File: src/rtl/pipe_ctrl_pkg.sv
// Shared constants for the pipeline stall/flush sequencer: FSM state
// encoding, the x0 register index and the default memory watchdog limit.
package pipe_ctrl_pkg;

    localparam logic [1:0] RUN      = 2'd0;
    localparam logic [1:0] MEM_WAIT = 2'd1;
    localparam logic [1:0] ERR      = 2'd2;

    localparam logic [4:0] REG_X0 = 5'd0;

    localparam int MEM_TIMEOUT_DEFAULT = 16;

endpackage

File: src/rtl/pipeline_hazard_ctrl_hazard_detect.sv
// Load-use hazard compare: a load in EX whose destination is read by the
// instruction in ID. Writes to x0 never create a dependency.
module hazard_detect
    import pipe_ctrl_pkg::*;
(
    input  logic [4:0] id_rs1,
    input  logic [4:0] id_rs2,
    input  logic       id_use_rs1,
    input  logic       id_use_rs2,
    input  logic [4:0] ex_rd,
    input  logic       ex_mem_read,
    output logic       lu
);

    logic hit_rs1;
    logic hit_rs2;

    // Per-operand match, then qualify with load and non-x0 destination
    always_comb begin
        hit_rs1 = id_use_rs1 && (ex_rd == id_rs1);
        hit_rs2 = id_use_rs2 && (ex_rd == id_rs2);
        lu      = ex_mem_read && (ex_rd != REG_X0) && (hit_rs1 || hit_rs2);
    end

endmodule

File: src/rtl/pipeline_hazard_ctrl.sv
// Central stall/flush sequencer for the 5-stage pipeline. Produces per-stage
// write enables and flushes from load-use, branch and data-memory wait info,
// with a watchdog that parks the pipe in a sticky error state.
// Optional macro HAZARD_PERF_CNT_EN adds saturating 32-bit event counters.
module pipeline_hazard_ctrl
    import pipe_ctrl_pkg::*;
#(
    parameter int MEM_TIMEOUT = MEM_TIMEOUT_DEFAULT,
    parameter int TMO_W       = 5
) (
    input  logic        clk,
    input  logic        reset,
    input  logic [4:0]  id_rs1,
    input  logic [4:0]  id_rs2,
    input  logic        id_use_rs1,
    input  logic        id_use_rs2,
    input  logic [4:0]  ex_rd,
    input  logic        ex_mem_read,
    input  logic        ex_branch_taken,
    input  logic        mem_req,
    input  logic        mem_ready,
    output logic        pc_we,
    output logic        pc_redirect,
    output logic        if_id_we,
    output logic        if_id_flush,
    output logic        id_ex_we,
    output logic        id_ex_flush,
    output logic        ex_mem_we,
    output logic        mem_wb_flush,
`ifdef HAZARD_PERF_CNT_EN
    output logic [31:0] stall_cnt,
    output logic [31:0] flush_cnt,
    output logic [31:0] memwait_cnt,
`endif
    output logic        mem_err
);

    localparam logic [TMO_W-1:0] CNT_LAST = TMO_W'(MEM_TIMEOUT - 1);
    localparam logic [TMO_W-1:0] CNT_MAX  = {TMO_W{1'b1}};

    logic [1:0]       state_q, state_d;
    logic [TMO_W-1:0] wait_cnt_q, wait_cnt_d;
    logic             lu;
    logic             ms;

    hazard_detect u_hazard_detect (
        .id_rs1      (id_rs1),
        .id_rs2      (id_rs2),
        .id_use_rs1  (id_use_rs1),
        .id_use_rs2  (id_use_rs2),
        .ex_rd       (ex_rd),
        .ex_mem_read (ex_mem_read),
        .lu          (lu)
    );

    assign ms = mem_req && !mem_ready;

    // Next-state and watchdog counter; the counter saturates rather than wraps
    always_comb begin
        state_d    = state_q;
        wait_cnt_d = wait_cnt_q;
        case (state_q)
            RUN: begin
                if (ms) begin
                    state_d    = MEM_WAIT;
                    wait_cnt_d = TMO_W'(1);
                end
            end
            MEM_WAIT: begin
                if (mem_ready) begin
                    state_d    = RUN;
                    wait_cnt_d = '0;
                end else begin
                    if (wait_cnt_q != CNT_MAX) wait_cnt_d = wait_cnt_q + TMO_W'(1);
                    if (wait_cnt_q == CNT_LAST) state_d = ERR;
                end
            end
            ERR:     state_d = ERR;
            default: state_d = RUN;
        endcase
    end

    // State and counter registers with synchronous reset
    always_ff @(posedge clk) begin
        if (reset) begin
            state_q    <= RUN;
            wait_cnt_q <= '0;
        end else begin
            state_q    <= state_d;
            wait_cnt_q <= wait_cnt_d;
        end
    end

    // Output mux: reset forcing, then per-state control; in RUN the memory
    // freeze hides branch and load-use, and a branch flush hides load-use
    always_comb begin
        pc_we        = 1'b1;
        pc_redirect  = 1'b0;
        if_id_we     = 1'b1;
        if_id_flush  = 1'b0;
        id_ex_we     = 1'b1;
        id_ex_flush  = 1'b0;
        ex_mem_we    = 1'b1;
        mem_wb_flush = 1'b0;
        mem_err      = 1'b0;
        if (reset) begin
            pc_we        = 1'b0;
            if_id_we     = 1'b0;
            id_ex_we     = 1'b0;
            ex_mem_we    = 1'b0;
            if_id_flush  = 1'b1;
            id_ex_flush  = 1'b1;
            mem_wb_flush = 1'b1;
        end else if (state_q == ERR) begin
            pc_we        = 1'b0;
            if_id_we     = 1'b0;
            id_ex_we     = 1'b0;
            ex_mem_we    = 1'b0;
            mem_wb_flush = 1'b1;
            mem_err      = 1'b1;
        end else if (state_q == MEM_WAIT || ms) begin
            pc_we        = 1'b0;
            if_id_we     = 1'b0;
            id_ex_we     = 1'b0;
            ex_mem_we    = 1'b0;
            mem_wb_flush = 1'b1;
        end else if (ex_branch_taken) begin
            pc_redirect  = 1'b1;
            if_id_flush  = 1'b1;
            id_ex_flush  = 1'b1;
        end else if (lu) begin
            pc_we        = 1'b0;
            if_id_we     = 1'b0;
            id_ex_flush  = 1'b1;
        end
    end

`ifdef HAZARD_PERF_CNT_EN
    logic [31:0] stall_cnt_q, stall_cnt_d;
    logic [31:0] flush_cnt_q, flush_cnt_d;
    logic [31:0] memwait_cnt_q, memwait_cnt_d;
    logic        in_run;

    assign in_run = (state_q == RUN);

    // Event counters: each event qualified exactly as the output mux ranks it
    always_comb begin
        stall_cnt_d   = stall_cnt_q;
        flush_cnt_d   = flush_cnt_q;
        memwait_cnt_d = memwait_cnt_q;
        if (in_run && !ms && !ex_branch_taken && lu && stall_cnt_q != 32'hFFFF_FFFF)
            stall_cnt_d = stall_cnt_q + 32'd1;
        if (in_run && !ms && ex_branch_taken && flush_cnt_q != 32'hFFFF_FFFF)
            flush_cnt_d = flush_cnt_q + 32'd1;
        if (((in_run && ms) || state_q == MEM_WAIT) && memwait_cnt_q != 32'hFFFF_FFFF)
            memwait_cnt_d = memwait_cnt_q + 32'd1;
    end

    // Counter registers cleared by reset
    always_ff @(posedge clk) begin
        if (reset) begin
            stall_cnt_q   <= '0;
            flush_cnt_q   <= '0;
            memwait_cnt_q <= '0;
        end else begin
            stall_cnt_q   <= stall_cnt_d;
            flush_cnt_q   <= flush_cnt_d;
            memwait_cnt_q <= memwait_cnt_d;
        end
    end

    assign stall_cnt   = stall_cnt_q;
    assign flush_cnt   = flush_cnt_q;
    assign memwait_cnt = memwait_cnt_q;
`endif

endmodule

File: config.mk
export PLATFORM = asap7
export DESIGN_NAME = pipeline_hazard_ctrl
export DESIGN_NICKNAME = d
export VERILOG_FILES = /design/src/rtl/pipe_ctrl_pkg.sv /design/src/rtl/pipeline_hazard_ctrl_hazard_detect.sv /design/src/rtl/pipeline_hazard_ctrl.sv
export SDC_FILE = /design/constraint.sdc
export NUM_CORES = 1
export LEC_CHECK = 0
export ABC_CLOCK_PERIOD_IN_PS = 577
export BUFFER_PORTS_ARGS = -buffer_cell BUFx2_ASAP7_75t_R
export CORE_MARGIN = 1
export CORE_UTILIZATION = 40
export CORNER = TC
export CTS_BUF_LIST = BUFx4_ASAP7_75t_R
export CTS_CLUSTER_DIAMETER = 40
export DETAILED_ROUTE_END_ITERATION = 8
export PLACE_DENSITY = 0.69
export SLEW_MARGIN = 0
export SYNTH_ARGS = -nofsm -noshare
export SYNTH_HDL_FRONTEND = slang
export SYNTH_SLANG_ARGS = --single-unit
File: constraint.sdc
# times in ps, capacitances in fF
create_clock -name clk -period 577 [get_ports clk]
set_clock_uncertainty 5 [all_clocks]
set_input_delay 28.85 -clock clk [delete_from_list [all_inputs] [get_ports clk]]
set_output_delay 28.85 -clock clk [all_outputs]
set_load 5 [all_outputs]
File: asap7_excerpts/config.mk
# From asap7/config.mk (excerpt)
# A value set with ?= is a default, which the design's own settings replace.
export DONT_USE_CELLS          = *x1p*_ASAP7* *xp*_ASAP7*
export DONT_USE_CELLS          += SDF* ICG*
export IO_PLACER_H             ?= M4
export IO_PLACER_V             ?= M5
export PLACE_DENSITY ?= 0.60
export MIN_ROUTING_LAYER       ?= M2
export MIN_CLK_ROUTING_LAYER   ?= M4
export MAX_ROUTING_LAYER       ?= M7
File: asap7_excerpts/tech.lef
# From asap7/lef/asap7_tech_1x_201209.lef (excerpt)
LAYER M1
  TYPE ROUTING ;
  DIRECTION VERTICAL ;
  PITCH 0.036 ;
  WIDTH 0.018 ;
END M1
LAYER M2
  TYPE ROUTING ;
  DIRECTION HORIZONTAL ;
  WIDTH 0.018 ;
  PITCH 0.045 0.036 ;
END M2
LAYER M3
  TYPE ROUTING ;
  DIRECTION VERTICAL ;
  PITCH 0.036 ;
  WIDTH 0.018 ;
END M3
LAYER M4
  TYPE ROUTING ;
  DIRECTION HORIZONTAL ;
  PITCH 0.048 ;
  WIDTH 0.024 ;
END M4
LAYER M5
  TYPE ROUTING ;
  DIRECTION VERTICAL ;
  PITCH 0.048 ;
  WIDTH 0.024 ;
END M5
LAYER M6
  TYPE ROUTING ;
  DIRECTION HORIZONTAL ;
  PITCH 0.064 ;
  WIDTH 0.032 ;
END M6
LAYER M7
  TYPE ROUTING ;
  DIRECTION VERTICAL ;
  PITCH 0.064 ;
  WIDTH 0.032 ;
  TYPE ROUTING ;
  DIRECTION VERTICAL ;
END M7
# From asap7/lef/asap7sc7p5t_28_R_1x_220121a.lef (excerpt)
SITE asap7sc7p5t
  CLASS CORE ;
  SIZE 0.054 BY 0.270 ;
END asap7sc7p5t
File: asap7_excerpts/setRC.tcl
# From asap7/setRC.tcl (excerpt)
# Resistance in kohm and capacitance in fF, per um of wire. Final timing uses extracted values instead.
set_layer_rc -layer M2 -resistance 4.62311E-02 -capacitance 1.84542E-01
set_layer_rc -layer M3 -resistance 3.63251E-02 -capacitance 1.53955E-01
set_layer_rc -layer M4 -resistance 2.03083E-02 -capacitance 1.89434E-01
set_layer_rc -layer M5 -resistance 1.93005E-02 -capacitance 1.71593E-01
set_layer_rc -layer M6 -resistance 1.18619E-02 -capacitance 1.76146E-01
set_layer_rc -layer M7 -resistance 1.25311E-02 -capacitance 1.47030E-01
set_wire_rc -signal -resistance 3.23151E-02 -capacitance 1.73323E-01
set_wire_rc -clock -resistance 5.13971E-02 -capacitance 1.44549E-01
File: asap7_excerpts/cells.lib
/* Parts of the Liberty data used for synthesis and timing (excerpt, values as in the source). It
   holds, for a selection of cell families, the type with the most instances after synthesis of run
   1. It also covers part of the worst setup path after synthesis of run 1. Some of that path's arcs
   have their delay table, with only the index points near the path's slews and loads. Of an arc's
   conditions, only those that set its delay on the path are kept. Further tables are examples, with
   their first few index points only. All files have the units and conditions of the first.
   Everything else is left out. */
/* asap7/lib/NLDM/asap7sc7p5t_AO_RVT_TT_nldm_211120.lib.gz */
library (asap7sc7p5t_AO_RVT_TT_nldm_211120) {
  delay_model : table_lookup;
  capacitive_load_unit (1,ff);
  leakage_power_unit : "1pW";
  time_unit : "1ps";
  voltage_unit : "1V";
  nom_temperature : 25;
  nom_voltage : 0.7;
  operating_conditions (PVT_0P7V_25C) {
    process : 1;
    temperature : 25;
    voltage : 0.7;
  }
  lu_table_template (delay_template_7x7_x1) {
    variable_1 : input_net_transition;
    variable_2 : total_output_net_capacitance;
  }
  cell (AO21x1_ASAP7_75t_R) {
    area : 0.08748;
    pin (Y) {
      direction : output;
      function : "(A1 * A2) + (B)";
      timing () {
        related_pin : "B";
        timing_sense : positive_unate;
        timing_type : combinational;
        when : "(!A1 * A2)";
        cell_fall (delay_template_7x7_x1) {
          index_1 ("5, 10, 20");
          index_2 ("1.44, 2.88, 5.76, 11.52");
          values ( \
            "23.8612, 29.1279, 38.7999, 57.5879", \
            "25.1099, 30.3734, 40.0511, 58.8442", \
            "27.6486, 32.9208, 42.6057, 61.4042" \
          );
        }
      }
    }
    pin (A1) {
      direction : input;
      capacitance : 0.556025;
    }
    pin (A2) {
      direction : input;
      capacitance : 0.57002;
    }
    pin (B) {
      direction : input;
      capacitance : 0.570737;
    }
  }
  cell (AOI211x1_ASAP7_75t_R) {
    area : 0.17496;
    pin (Y) {
      direction : output;
      function : "(!A1 * !B * !C) + (!A2 * !B * !C)";
      timing () {
        related_pin : "C";
        timing_sense : negative_unate;
        timing_type : combinational;
        when : "(!A1 * A2 * !B)";
        cell_rise (delay_template_7x7_x1) {
          index_1 ("20, 40");
          index_2 ("2.88, 5.76");
          values ( \
            "29.0592, 45.8509", \
            "35.379, 52.1181" \
          );
        }
      }
    }
    pin (A1) {
      direction : input;
      capacitance : 0.821352;
    }
    pin (A2) {
      direction : input;
      capacitance : 0.905058;
    }
    pin (B) {
      direction : input;
      capacitance : 0.880672;
    }
    pin (C) {
      direction : input;
      capacitance : 0.96419;
    }
  }
}
/* asap7/lib/NLDM/asap7sc7p5t_INVBUF_RVT_TT_nldm_220122.lib.gz */
library (asap7sc7p5t_INVBUF_RVT_TT_nldm_211120) {
  lu_table_template (delay_template_7x7_x1) {
    variable_1 : input_net_transition;
    variable_2 : total_output_net_capacitance;
  }
  cell (BUFx2_ASAP7_75t_R) {
    area : 0.0729;
    pin (Y) {
      direction : output;
      function : "A";
      timing () {
        related_pin : "A";
        timing_sense : positive_unate;
        timing_type : combinational;
        cell_rise (delay_template_7x7_x1) {
          index_1 ("40, 80");
          index_2 ("2.88, 5.76, 11.52");
          values ( \
            "31.04, 37.1229, 48.6769", \
            "38.488, 44.615, 56.2311" \
          );
        }
      }
    }
    pin (A) {
      direction : input;
      capacitance : 0.534279;
    }
  }
  cell (INVx1_ASAP7_75t_R) {
    area : 0.04374;
    leakage_power () {
      value : 51.1588;
    }
    pin (Y) {
      direction : output;
      function : "!A";
    }
    pin (A) {
      direction : input;
      capacitance : 0.619928;
    }
  }
}
/* asap7/lib/NLDM/asap7sc7p5t_SEQ_RVT_TT_nldm_220123.lib */
library (asap7sc7p5t_SEQ_RVT_TT_nldm_220123) {
  lu_table_template (delay_template_7x7) {
    variable_1 : input_net_transition;
    variable_2 : total_output_net_capacitance;
  }
  power_lut_template (passive_power_template_7x1) {
    variable_1 : input_transition_time;
  }
  cell (DFFHQNx1_ASAP7_75t_R) {
    area : 0.2916;
    leakage_power () {
      value : 229.737;
    }
    pin (QN) {
      direction : output;
      function : "IQN";
      timing () {
        related_pin : "CLK";
        timing_sense : non_unate;
        timing_type : rising_edge;
        cell_fall (delay_template_7x7) {
          index_1 ("5, 10, 20");
          index_2 ("2.88, 5.76");
          values ( \
            "58.9449, 71.3712", \
            "60.6831, 73.1098", \
            "63.9543, 76.3841" \
          );
        }
      }
    }
    pin (CLK) {
      direction : input;
      capacitance : 0.474736;
      internal_power () {
        when : "(!D * !QN)";
        fall_power (passive_power_template_7x1) {
          index_1 ("5, 10, 20");
          values ( \
            "0.573837, 0.570405, 0.564506" \
          );
        }
      }
    }
    pin (D) {
      direction : input;
      capacitance : 0.558822;
    }
    ff (IQN,IQNN) {
      clocked_on : "CLK";
      next_state : "!D";
    }
  }
}
/* asap7/lib/NLDM/asap7sc7p5t_SIMPLE_RVT_TT_nldm_211120.lib.gz */
library (asap7sc7p5t_SIMPLE_RVT_TT_nldm_211120) {
  lu_table_template (delay_template_7x7_x1) {
    variable_1 : input_net_transition;
    variable_2 : total_output_net_capacitance;
  }
  cell (XNOR2x2_ASAP7_75t_R) {
    area : 0.16038;
    leakage_power () {
      value : 236.537;
    }
    pin (Y) {
      direction : output;
      function : "(A * B) + (!A * !B)";
    }
    pin (A) {
      direction : input;
      capacitance : 0.972655;
    }
    pin (B) {
      direction : input;
      capacitance : 0.940348;
    }
  }
  cell (XOR2x2_ASAP7_75t_R) {
    area : 0.16038;
    pin (Y) {
      direction : output;
      function : "(A * !B) + (!A * B)";
      timing () {
        related_pin : "A";
        timing_sense : positive_unate;
        timing_type : combinational;
        when : "!B";
        cell_fall (delay_template_7x7_x1) {
          index_1 ("40, 80");
          index_2 ("1.44, 2.88, 5.76");
          values ( \
            "37.2892, 40.904, 46.8308", \
            "47.2866, 51.0769, 57.1851" \
          );
        }
      }
    }
    pin (A) {
      direction : input;
      capacitance : 0.920837;
    }
    pin (B) {
      direction : input;
      capacitance : 0.972031;
    }
  }
}
* The excerpt's cells in the synthesized netlist of run 1
Cells by type:
- INVx1 | count 11, area 0.481 um2
- XNOR2x2 | count 10, area 1.604 um2
- DFFHQNx1 | count 7, area 2.041 um2
- AO21x1 | count 4, area 0.350 um2
- AOI211x1 | count 3, area 0.525 um2
- BUFx2 | count 3, area 0.219 um2
- XOR2x2 | count 1, area 0.160 um2
- other types (18) | count 39, area 4.170 um2
- total | count 78, area 9.550 um2

* Slew, load and delay along the worst setup path after synthesis of run 1
OpenSTA, ideal clock, no wires.
Start of the path: path type flip-flop to output port, launch clock arrival 0.0 ps
Arcs:
- DFFHQNx1 | pins CLK -> QN, transitions rise -> fall, input slew 0.0 ps, output load 4.85 fF, cell delay 65.7 ps, arrival at the output 65.7 ps
- XOR2x2 | pins A -> Y, transitions fall -> fall, input slew 47.4 ps, output load 0.57 fF, cell delay 36.9 ps, arrival at the output 102.6 ps
- AO21x1 | pins B -> Y, transitions fall -> fall, input slew 9.8 ps, output load 3.93 fF, cell delay 33.9 ps, arrival at the output 136.5 ps
- AOI211x1 | pins C -> Y, transitions fall -> rise, input slew 30.7 ps, output load 5.53 fF, cell delay 47.9 ps, arrival at the output 184.3 ps
- BUFx2 | pins A -> Y, transitions rise -> rise, input slew 79.9 ps, output load 5.00 fF, cell delay 43.0 ps, arrival at the output 227.3 ps
End of the path: arrival 227.3 ps, required time 543.2 ps, slack 315.8 ps

==> flow_summary.yaml, run 1 <==
floorplanning:
  dieArea_um2: 47.4
  placementRows: 17
  initial_core_util_pct: 42.8
  die_h_um: 6.89
  die_w_um: 6.89
  ios: 32
  core_area_um2: 22.3
yosys:
  syn_area_um2: 9.55
  synth_cells: 78
  ys_types: 25
  synth_area_leaders: "DFFHQNx1, XNOR2x2, AND4x1, AOI211x1, INVx1"
  synth_nets: 101
  ys_top_cells_by_count: "INVx1, XNOR2x2, DFFHQNx1"
  yosysTopAreaCellShare_pct: 21.4
  synth_seq_cells: 7
  ys.flop_type: "DFFHQNx1"
  synth_warnings: 1
  synthArstFlopShare_pct: 0
  yosysMostFrequentCell: "INVx1"
  ys_seq_area_share_pct: 21.4
  syn_avg_cell_area_um2: 0.122
  yosysTopAreaCell: "DFFHQNx1"
setup_path:
  path_delay_family: "flip-flops"
  critPathSlowestCell: "DFFHQNx1"
  reg2reg_from: "state_q[1]$_SDFFE_PP0P_"
  regToRegEndpoint: "wait_cnt_q[0]$_SDFFE_PP0P_"
  critPathRequiredTime_ps: 543
  cpPeakStageDelay_ps: 78
  path_class: "reg -> out"
  worstSetupStartpointType: "flip-flop"
  critPathArrivalTime_ps: 278
  worstPathCellList: "XOR2x2 -> AO21x1 -> NOR2x1 -> AND2x2 -> BUFx2"
  ff2ff_path_depth: 4
  path_buf_inv: 1
  crit_fanout: 9
  r2r_setup_slack_ps: 334
  worstSetupEndpointType: "output pin"
cts:
  cts_resized: 0
  clk_pin_slew_ps: 13
  clk_latency_ps: 46
  htree_num_levels: 1
  numCtsBuffers: 3
  clock-sinks: 7
  cts_setup_buffers: 0
  clock-root-buffer: "BUFx4"
  cts_buffer_depth: 2
  hold_buffers: 0
  cts_tree: "done"
run:
  drv_cap: 0
placement:
  port_buffers: 31
  placed_area_um2: 12.5
  gp_congestion: 0.482
  place_hpwl_um: 187
  placedCellCount: 139
timing:
  rsz0062_at_grt: "no"
  hold-worst-slack_ps: 6.16
  finalCritPeriodShare_pct: 54.0
  tightest_slew_ps: 72.3
  fin_crit_ps: 311
  setup_viol_count_final: 0
  setup-tns-final_ps: 0
  fmax_ghz: 3.21
  relSlewSlack_pct: 77.4
  slew_viol_final: 0
  hold_viol: 0
finish:
  drive_above_1_share_pct: 49.5
  layout.nets: 133
  diodes: 0
  instances_no_fill: 143
  postLayoutCellArea_um2: 12.9
  area_growth_pct: 35.1
run_status:
  outcome: "finished, final reports clean"
routing:
  drtIter0Drc: 5
  wl_per_cell_um: 1.51
  drt-total-wl_um: 216
  viasPerCell: 6.00
  first_pass_iters: 2
  vias: 858
  drcViolationCount: 0
  ant_nets: 0
power:
  power_density_mw_per_mm2: 3840
  p_leak_nw: 9.81
  vdd_drop_max_mv: 1.40
grt:
  grt_overflow: 0
  m2_usage_pct: 10.1
  use_m4_pct: 2.74
  grt_max_degree: 11
  grt.total_usage_pct: 5.77
  grt_pass1_vias: 860
  grt_use_m3_pct: 11.4
  busiest_layer: "M3"
  grt_pass1_wl_um: 356
worst_hold_path:
  hold_path_startpoint: "reset"
  whs_endpoint: "wait_cnt_q[2]$_SDFFE_PP0P_"
  hold_path_class: "in -> reg"
  min_path_cells: 2
area by class of cell:
cell class,count,area (µm²)
well taps,34,0.991
inverters,11,0.481
clock buffers,4,0.408
multi-input cells,56,6.72
flip-flops and latches,7,2.04
fillers,134,9.40
repair buffers,31,2.26
per-stage QoR:
step / power [W] / utilization [%] / worst slack [ps]
final: 0.0000496 / 57.8 / 266
after global routing: 0.0000509 / 57.8 / 257
after CTS: 0.0000499 / 57.8 / 265
after detailed placement: 0.0000320 / 56.0 / 315
after global placement: 0.0000319 / 56.0 / 319
after floorplan: 0.0000270 / - / 316
worst max path at each step:
stage,start,end,depth (start not counted)
2_1_floorplan,state_q[0]$_SDFFE_PP0P_,pc_we,4
3_3_place_gp,state_q[1]$_SDFFE_PP0P_,pc_redirect,5
3_5_place_dp,state_q[1]$_SDFFE_PP0P_,pc_redirect,5
4_1_cts,state_q[1]$_SDFFE_PP0P_,pc_redirect,5
5_1_grt,state_q[1]$_SDFFE_PP0P_,pc_redirect,5
6_report,state_q[1]$_SDFFE_PP0P_,pc_redirect,5
power breakdown:
group | internal [W] | total [W] | leakage [nW] | switching [W]
clock | 0.0000123 | 0.0000179 | 0.477 | 0.00000563
sequential | 0.0000149 | 0.0000156 | 1.55 | 0.000000725
combinational | 0.00000804 | 0.0000160 | 7.79 | 0.00000795
total | 0.0000353 | 0.0000496 | 9.81 | 0.0000143
cells in the final DEF (no fill, tap or decap), types with 2 or more instances in the layout:
cell / count
AOI211x1: 3
DFFHQNx1: 7
OAI21x1: 2
AOI21x1: 2
OR3x1: 2
XNOR2x2: 10
AND2x2: 4
OR5x1: 3
BUFx2: 31
AND3x1: 2
OR4x1: 4
AND4x1: 6
INVx1: 11
AO21x1: 4
AOI221x1: 2
BUFx4: 4
NAND2x1: 2
OR2x2: 2
NOR2x1: 2
registers in the layout, summed over array words and instances, names as in the netlist:
name        cells
state_q         2
wait_cnt_q      5
cell families (layout without fill, tap and decap cells):
family / after synthesis / count (layout) / synth area share (%)
AOI/OAI and AO/OA: 16 / 16 / 21.8
DFF: 7 / 7 / 21.4
and+or+nand+nor: 29 / 29 / 30.1
xor gates and xnor gates: 11 / 11 / 18.5
buffers and inverters: 15 / 46 / 8.24
layer usage:
| layer | vias up | part of all wire (%) | routed length [µm] |
|---|---|---|---|
| M6 | 0 | 0 | 0 |
| M7 | - | 0 | 0 |
| M4 | 26 | 8.3 | 18 |
| M2 | 430 | 33 | 71 |
| M3 | 59 | 48 | 104 |
| M1 | 343 | - | - |
| M5 | 0 | 10 | 22 |
(Power assumes the default switching activity.)
==> run 2: changes to the inputs <==
- ABC_CLOCK_PERIOD_IN_PS: 577 -> 305
- clock period: 577 -> 305 ps (I/O delays scaled with it)
==> flow_summary.yaml, run 2 (same netlist as run 1, synthesis figures left out) <==
run_status:
  outcome: "finished, final reports clean"
timing:
  relSlewSlack_pct: 81.0
  slew_viol_final: 0
  setup-tns-final_ps: 0
  setup_viol_count_final: 0
  fmax_ghz: 3.39
  hold_viol: 0
  rsz0062_at_grt: "no"
  tightest_slew_ps: 60.7
  finalCritPeriodShare_pct: 96.6
  fin_crit_ps: 295
  layout_setup_ws_ps: 10.4
finish:
  largest_reg_flops: 5
  layout.nets: 135
  n_fill_cell: 128
  layout_common_cells: "BUFx2, INVx1, XNOR2x2"
  area_growth_pct: 36.9
  layout_commonest_cell: "BUFx2"
  diodes: 0
  largest-register: "wait_cnt_q"
  seq_area_um2: 2.06
  multi_input_area_um2: 6.72
  reg_top3: "wait_cnt_q: 5 flops, state_q: 2 flops"
  drive_above_1_share_pct: 51.4
setup_path:
  worstSetupStartpointType: "flip-flop"
  worstPathCellList: "XOR2x2 -> AO21x1 -> NOR2x1 -> AND2x2 -> BUFx2"
  critPathRequiredTime_ps: 285
  path_buf_inv: 1
  path_delay_family: "flip-flops"
  startpoint: "state_q[1]$_SDFFE_PP0P_"
  crit_fanout: 9
  critPathArrivalTime_ps: 274
  cpPeakStageDelay_ps: 77
  reg2reg_from: "state_q[1]$_SDFFE_PP0P_"
  critPathSlowestCell: "DFFHQNx2"
  cp.depth: 5
  ff2ff_path_depth: 4
  endpoint: "pc_redirect"
  worstSetupEndpointType: "output pin"
  path_class: "reg -> out"
  r2r_setup_slack_ps: 75
  regToRegEndpoint: "wait_cnt_q[0]$_SDFFE_PP0P_"
routing:
  drtIter0Drc: 11
  drt-total-wl_um: 208
  drcViolationCount: 0
  viasPerCell: 5.82
  first_pass_iters: 2
  ant_nets: 0
  vias: 844
  wl_per_cell_um: 1.43
power:
  vdd_drop_max_mv: 3.30
  p_leak_nw: 10.1
  power_density_mw_per_mm2: 7170
grt:
  grt.total_usage_pct: 5.50
  grt_overflow: 0
  use_m4_pct: 3.26
  busiest_layer: "M3"
  grt_use_m3_pct: 10.8
  grt_pass1_wl_um: 344
  grt_pass1_vias: 868
  grt_max_degree: 11
  m2_usage_pct: 10.2
floorplanning:
  ios: 32
  initial_core_util_pct: 42.8
  dieArea_um2: 47.4
  placementRows: 17
  die_w_um: 6.89
  core_area_um2: 22.3
  die_h_um: 6.89
placement:
  place_ws_ps: 57.1
  place_hpwl_um: 174
  port_buffers: 31
  gp_congestion: 0.484
cts:
  cts_tree: "done"
  cts_buffer_depth: 2
  clock-root-buffer: "BUFx4"
  cts_setup_buffers: 0
  clk_pin_slew_ps: 12
  numCtsBuffers: 3
  clk_latency_ps: 46
  clock-sinks: 7
  htree_num_levels: 1
worst_hold_path:
  hold_path_class: "in -> reg"
run:
  drv_cap: 0
run 2: changes by cell type in the layout (fill, tap and decap cells not counted):
cell,change
BUFx2,+1
BUFx3,+1
DFFHQNx2,+1
DFFHQNx1,-1
run 2: power breakdown:
group          switching, W  internal [W]  total (W)
Combinational     0.0000156     0.0000158  0.0000314
Clock             0.0000100     0.0000233  0.0000333
Sequential      0.000000824     0.0000282  0.0000290
run 2: cell type report:
cell class | instances | area share [%]
clock buffers | 4 | 3.12
inverters | 11 | 3.68
multi-input cells | 56 | 51.4
flip-flops and latches | 7 | 15.7
well taps | 34 | 7.58
repair buffers | 33 | 18.5
run 2: what timing repair did:
action	4_1_cts	5_1_grt
endpoints found under the hold margin	4	0
hold buffers	1	0
gates resized for setup	0	1
endpoints found under the setup margin	0	1
run 2: worst min path at each step:
stage / endpoint / cells past startpoint / slack, ps / startpoint
5_1_grt: state_q[0]$_SDFFE_PP0P_ / 3 / 10 / reset
6_report: state_q[0]$_SDFFE_PP0P_ / 4 / 8 / mem_req
3_3_place_gp: state_q[0]$_SDFFE_PP0P_ / 2 / 43 / reset
4_1_cts: state_q[0]$_SDFFE_PP0P_ / 3 / 9 / reset
3_5_place_dp: state_q[0]$_SDFFE_PP0P_ / 2 / 43 / reset
2_1_floorplan: state_q[0]$_SDFFE_PP0P_ / 3 / 31 / mem_req
run 2: metal layers:
metal	wire length (µm)	up-vias
M4	23	22
M1	-	347
M2	65	411
M5	17	0
M7	0	-
M3	102	64
M6	0	0
run 2: tightest hold or removal path, delay by kind of cell:
family / cells / cell delay (ps)
buffers and inverters: 2 / 28
AND/OR/NAND/NOR: 1 / 19
AO/OA/AOI/OAI: 1 / 9
run 2: per-stage QoR:
step / cell area, µm² / utilization, % / cells / power (W) / hold WS [ps]
3_3_place_gp: 12.6 / 56.4 / 140 / 0.0000609 / 42.9
5_1_grt: 13.1 / 58.6 / 145 / 0.0000962 / 10.5
6_report: 13.1 / 58.6 / 145 / 0.0000938 / 8.20
4_1_cts: 13.1 / 58.6 / 145 / 0.0000943 / 8.55
2_1_floorplan: 9.55 / - / 78 / 0.0000510 / 31.4
3_5_place_dp: 12.6 / 56.4 / 140 / 0.0000611 / 42.6
==> run 3: changes to the inputs <==
--- a/constraint.sdc
+++ b/constraint.sdc
@@ -4,3 +4,3 @@
 set_input_delay 15.25 -clock clk [delete_from_list [all_inputs] [get_ports clk]]
 set_output_delay 15.25 -clock clk [all_outputs]
-set_load 5 [all_outputs]
+set_load 10 [all_outputs]
==> flow_summary.yaml, run 3 (same netlist as run 1, synthesis figures left out) <==
floorplanning:
  die_w_um: 6.89
  dieArea_um2: 47.4
  initial_core_util_pct: 42.8
  ios: 32
  die_h_um: 6.89
  core_area_um2: 22.3
  placementRows: 17
setup_path:
  reg2reg_from: "wait_cnt_q[0]$_SDFFE_PP0P_"
  path_class: "reg -> out"
  worstSetupEndpointType: "output pin"
  critPathArrivalTime_ps: 274
  r2r_setup_slack_ps: 61
  ff2ff_path_depth: 4
  critPathRequiredTime_ps: 285
  regToRegEndpoint: "wait_cnt_q[0]$_SDFFE_PP0P_"
  worstSetupStartpointType: "flip-flop"
  crit_fanout: 5
finish:
  diodes: 0
  reg_top3: "wait_cnt_q: 5 flops, state_q: 2 flops"
  instances_no_fill: 147
  largest_reg_flops: 5
  largest-register: "wait_cnt_q"
  layout_common_cells: "BUFx2, INVx1, XNOR2x2"
  layout_commonest_cell: "BUFx2"
  drive_above_1_share_pct: 53.1
  area_growth_pct: 38.9
  postLayoutCellArea_um2: 13.3
  n_fill_cell: 137
  layout.nets: 137
timing:
  fmax_ghz: 3.40
  finalCritPeriodShare_pct: 96.4
  hold_viol: 0
  rsz0062_at_grt: "no"
  setup-tns-final_ps: 0
  slew_viol_final: 0
  fin_crit_ps: 294
  tightest_slew_ps: 63.7
  relSlewSlack_pct: 80.1
  setup_viol_count_final: 0
grt:
  grt.total_usage_pct: 5.35
  grt_max_degree: 11
  grt_pass1_vias: 854
  grt_overflow: 0
  grt_pass1_wl_um: 330
worst_hold_path:
  hold_path_startpoint: "mem_req"
  min_path_cells: 4
  hold_path_class: "in -> reg"
  whs_endpoint: "state_q[0]$_SDFFE_PP0P_"
routing:
  ant_nets: 0
  wl_m2_um: 68
  drcViolationCount: 0
  viasPerCell: 5.99
  wl_m4_um: 20
  wl_per_cell_um: 1.54
  drt-total-wl_um: 226
  drtIter0Drc: 22
  first_pass_iters: 2
  dr_wl_m3_um: 113
  vias: 880
cts:
  clk_pin_slew_ps: 12
  cts_tree: "done"
  clock-sinks: 7
  numCtsBuffers: 3
  cts_buffer_depth: 2
  clk_latency_ps: 46
  htree_num_levels: 1
  clock-root-buffer: "BUFx4"
placement:
  placedCellCount: 139
  place_hpwl_um: 183
  placed_area_um2: 12.5
  gp_congestion: 0.479
  port_buffers: 31
power:
  p_int_w: 0.0000675
  switching_power_w: 0.0000316
  power_frac_seq_pct: 29.7
  p_leak_nw: 10.5
  sw_frac_of_total_pct: 31.9
  clkPwrFrac_pct: 33.9
  vdd_drop_max_mv: 2.73
  p_comb_share_pct: 36.4
  power_density_mw_per_mm2: 7470
run_status:
  outcome: "finished, final reports clean"
run:
  drv_cap: 0
[run 3: cell count changes in the layout (fill, tap and decap cells not counted)]
cell | before | now
BUFx3 | 1 | 3
DFFHQNx1 | 6 | 5
DFFHQNx2 | 1 | 2
[run 3: stage by stage]
step	utilization (%)	hold WS (ps)	total power, W	setup WS, ps
after floorplan	-	31.4	0.0000557	10.7
after global placement	56.0	42.3	0.0000650	51.7
after detailed placement	56.0	42.2	0.0000653	46.1
after CTS	58.2	7.50	0.0000986	0.400
after global routing	59.5	9.25	0.000102	3.94
final	59.5	7.70	0.0000991	10.9
[run 3: final cells by class]
cell class / count / area [µm²] / area share [%]
inverters: 11 / 0.481 / 3.63
well taps: 34 / 0.991 / 7.47
flip-flops and latches: 7 / 2.07 / 15.6
clock buffers: 4 / 0.408 / 3.08
repair buffers: 35 / 2.60 / 19.6
multi-input cells: 56 / 6.72 / 50.7
[run 3: power by group through the flow]
stage | registers [W] | clock network [W] | logic [W]
final | 0.0000294 | 0.0000336 | 0.0000361
after global routing | 0.0000294 | 0.0000353 | 0.0000371
after CTS | 0.0000296 | 0.0000337 | 0.0000352
after detailed placement | 0.0000303 | 0 | 0.0000350
after global placement | 0.0000303 | 0 | 0.0000347
after floorplan | 0.0000301 | 0 | 0.0000256
[run 3: worst max-delay path by stage]
stage	from	to	slack, ps
after floorplan	state_q[0]$_SDFFE_PP0P_	pc_we	11
after global placement	state_q[1]$_SDFFE_PP0P_	pc_redirect	52
after detailed placement	state_q[1]$_SDFFE_PP0P_	pc_redirect	46
after CTS	state_q[1]$_SDFFE_PP0P_	pc_redirect	0.4
after global routing	state_q[1]$_SDFFE_PP0P_	pc_redirect	4
final	state_q[1]$_SDFFE_PP0P_	pc_redirect	11
[run 3: repair_timing]
action,in CTS,in global routing
hold endpoints to repair,5,0
hold buffers,1,0
setup buffers,0,3
gates resized for setup,1,1
endpoints found under the setup margin,1,1
[run 3: worst max-delay path, stage by stage, from the launching register on]
cell,delay [ps]
DFFHQNx2,69
XOR2x2,40
AO21x1,31
NOR2x1,26
AND2x2,26
BUFx2,34
[run 3: layer usage]
layer | vias to the layer above | share of wire [%] | global-route usage, %
M1 | 351 | - | -
M2 | 447 | 30 | 8.71
M3 | 58 | 50 | 10.5
M4 | 24 | 8.8 | 3.09
M5 | 0 | 11 | 4.20
M6 | 0 | 0 | 0
M7 | - | 0 | 0
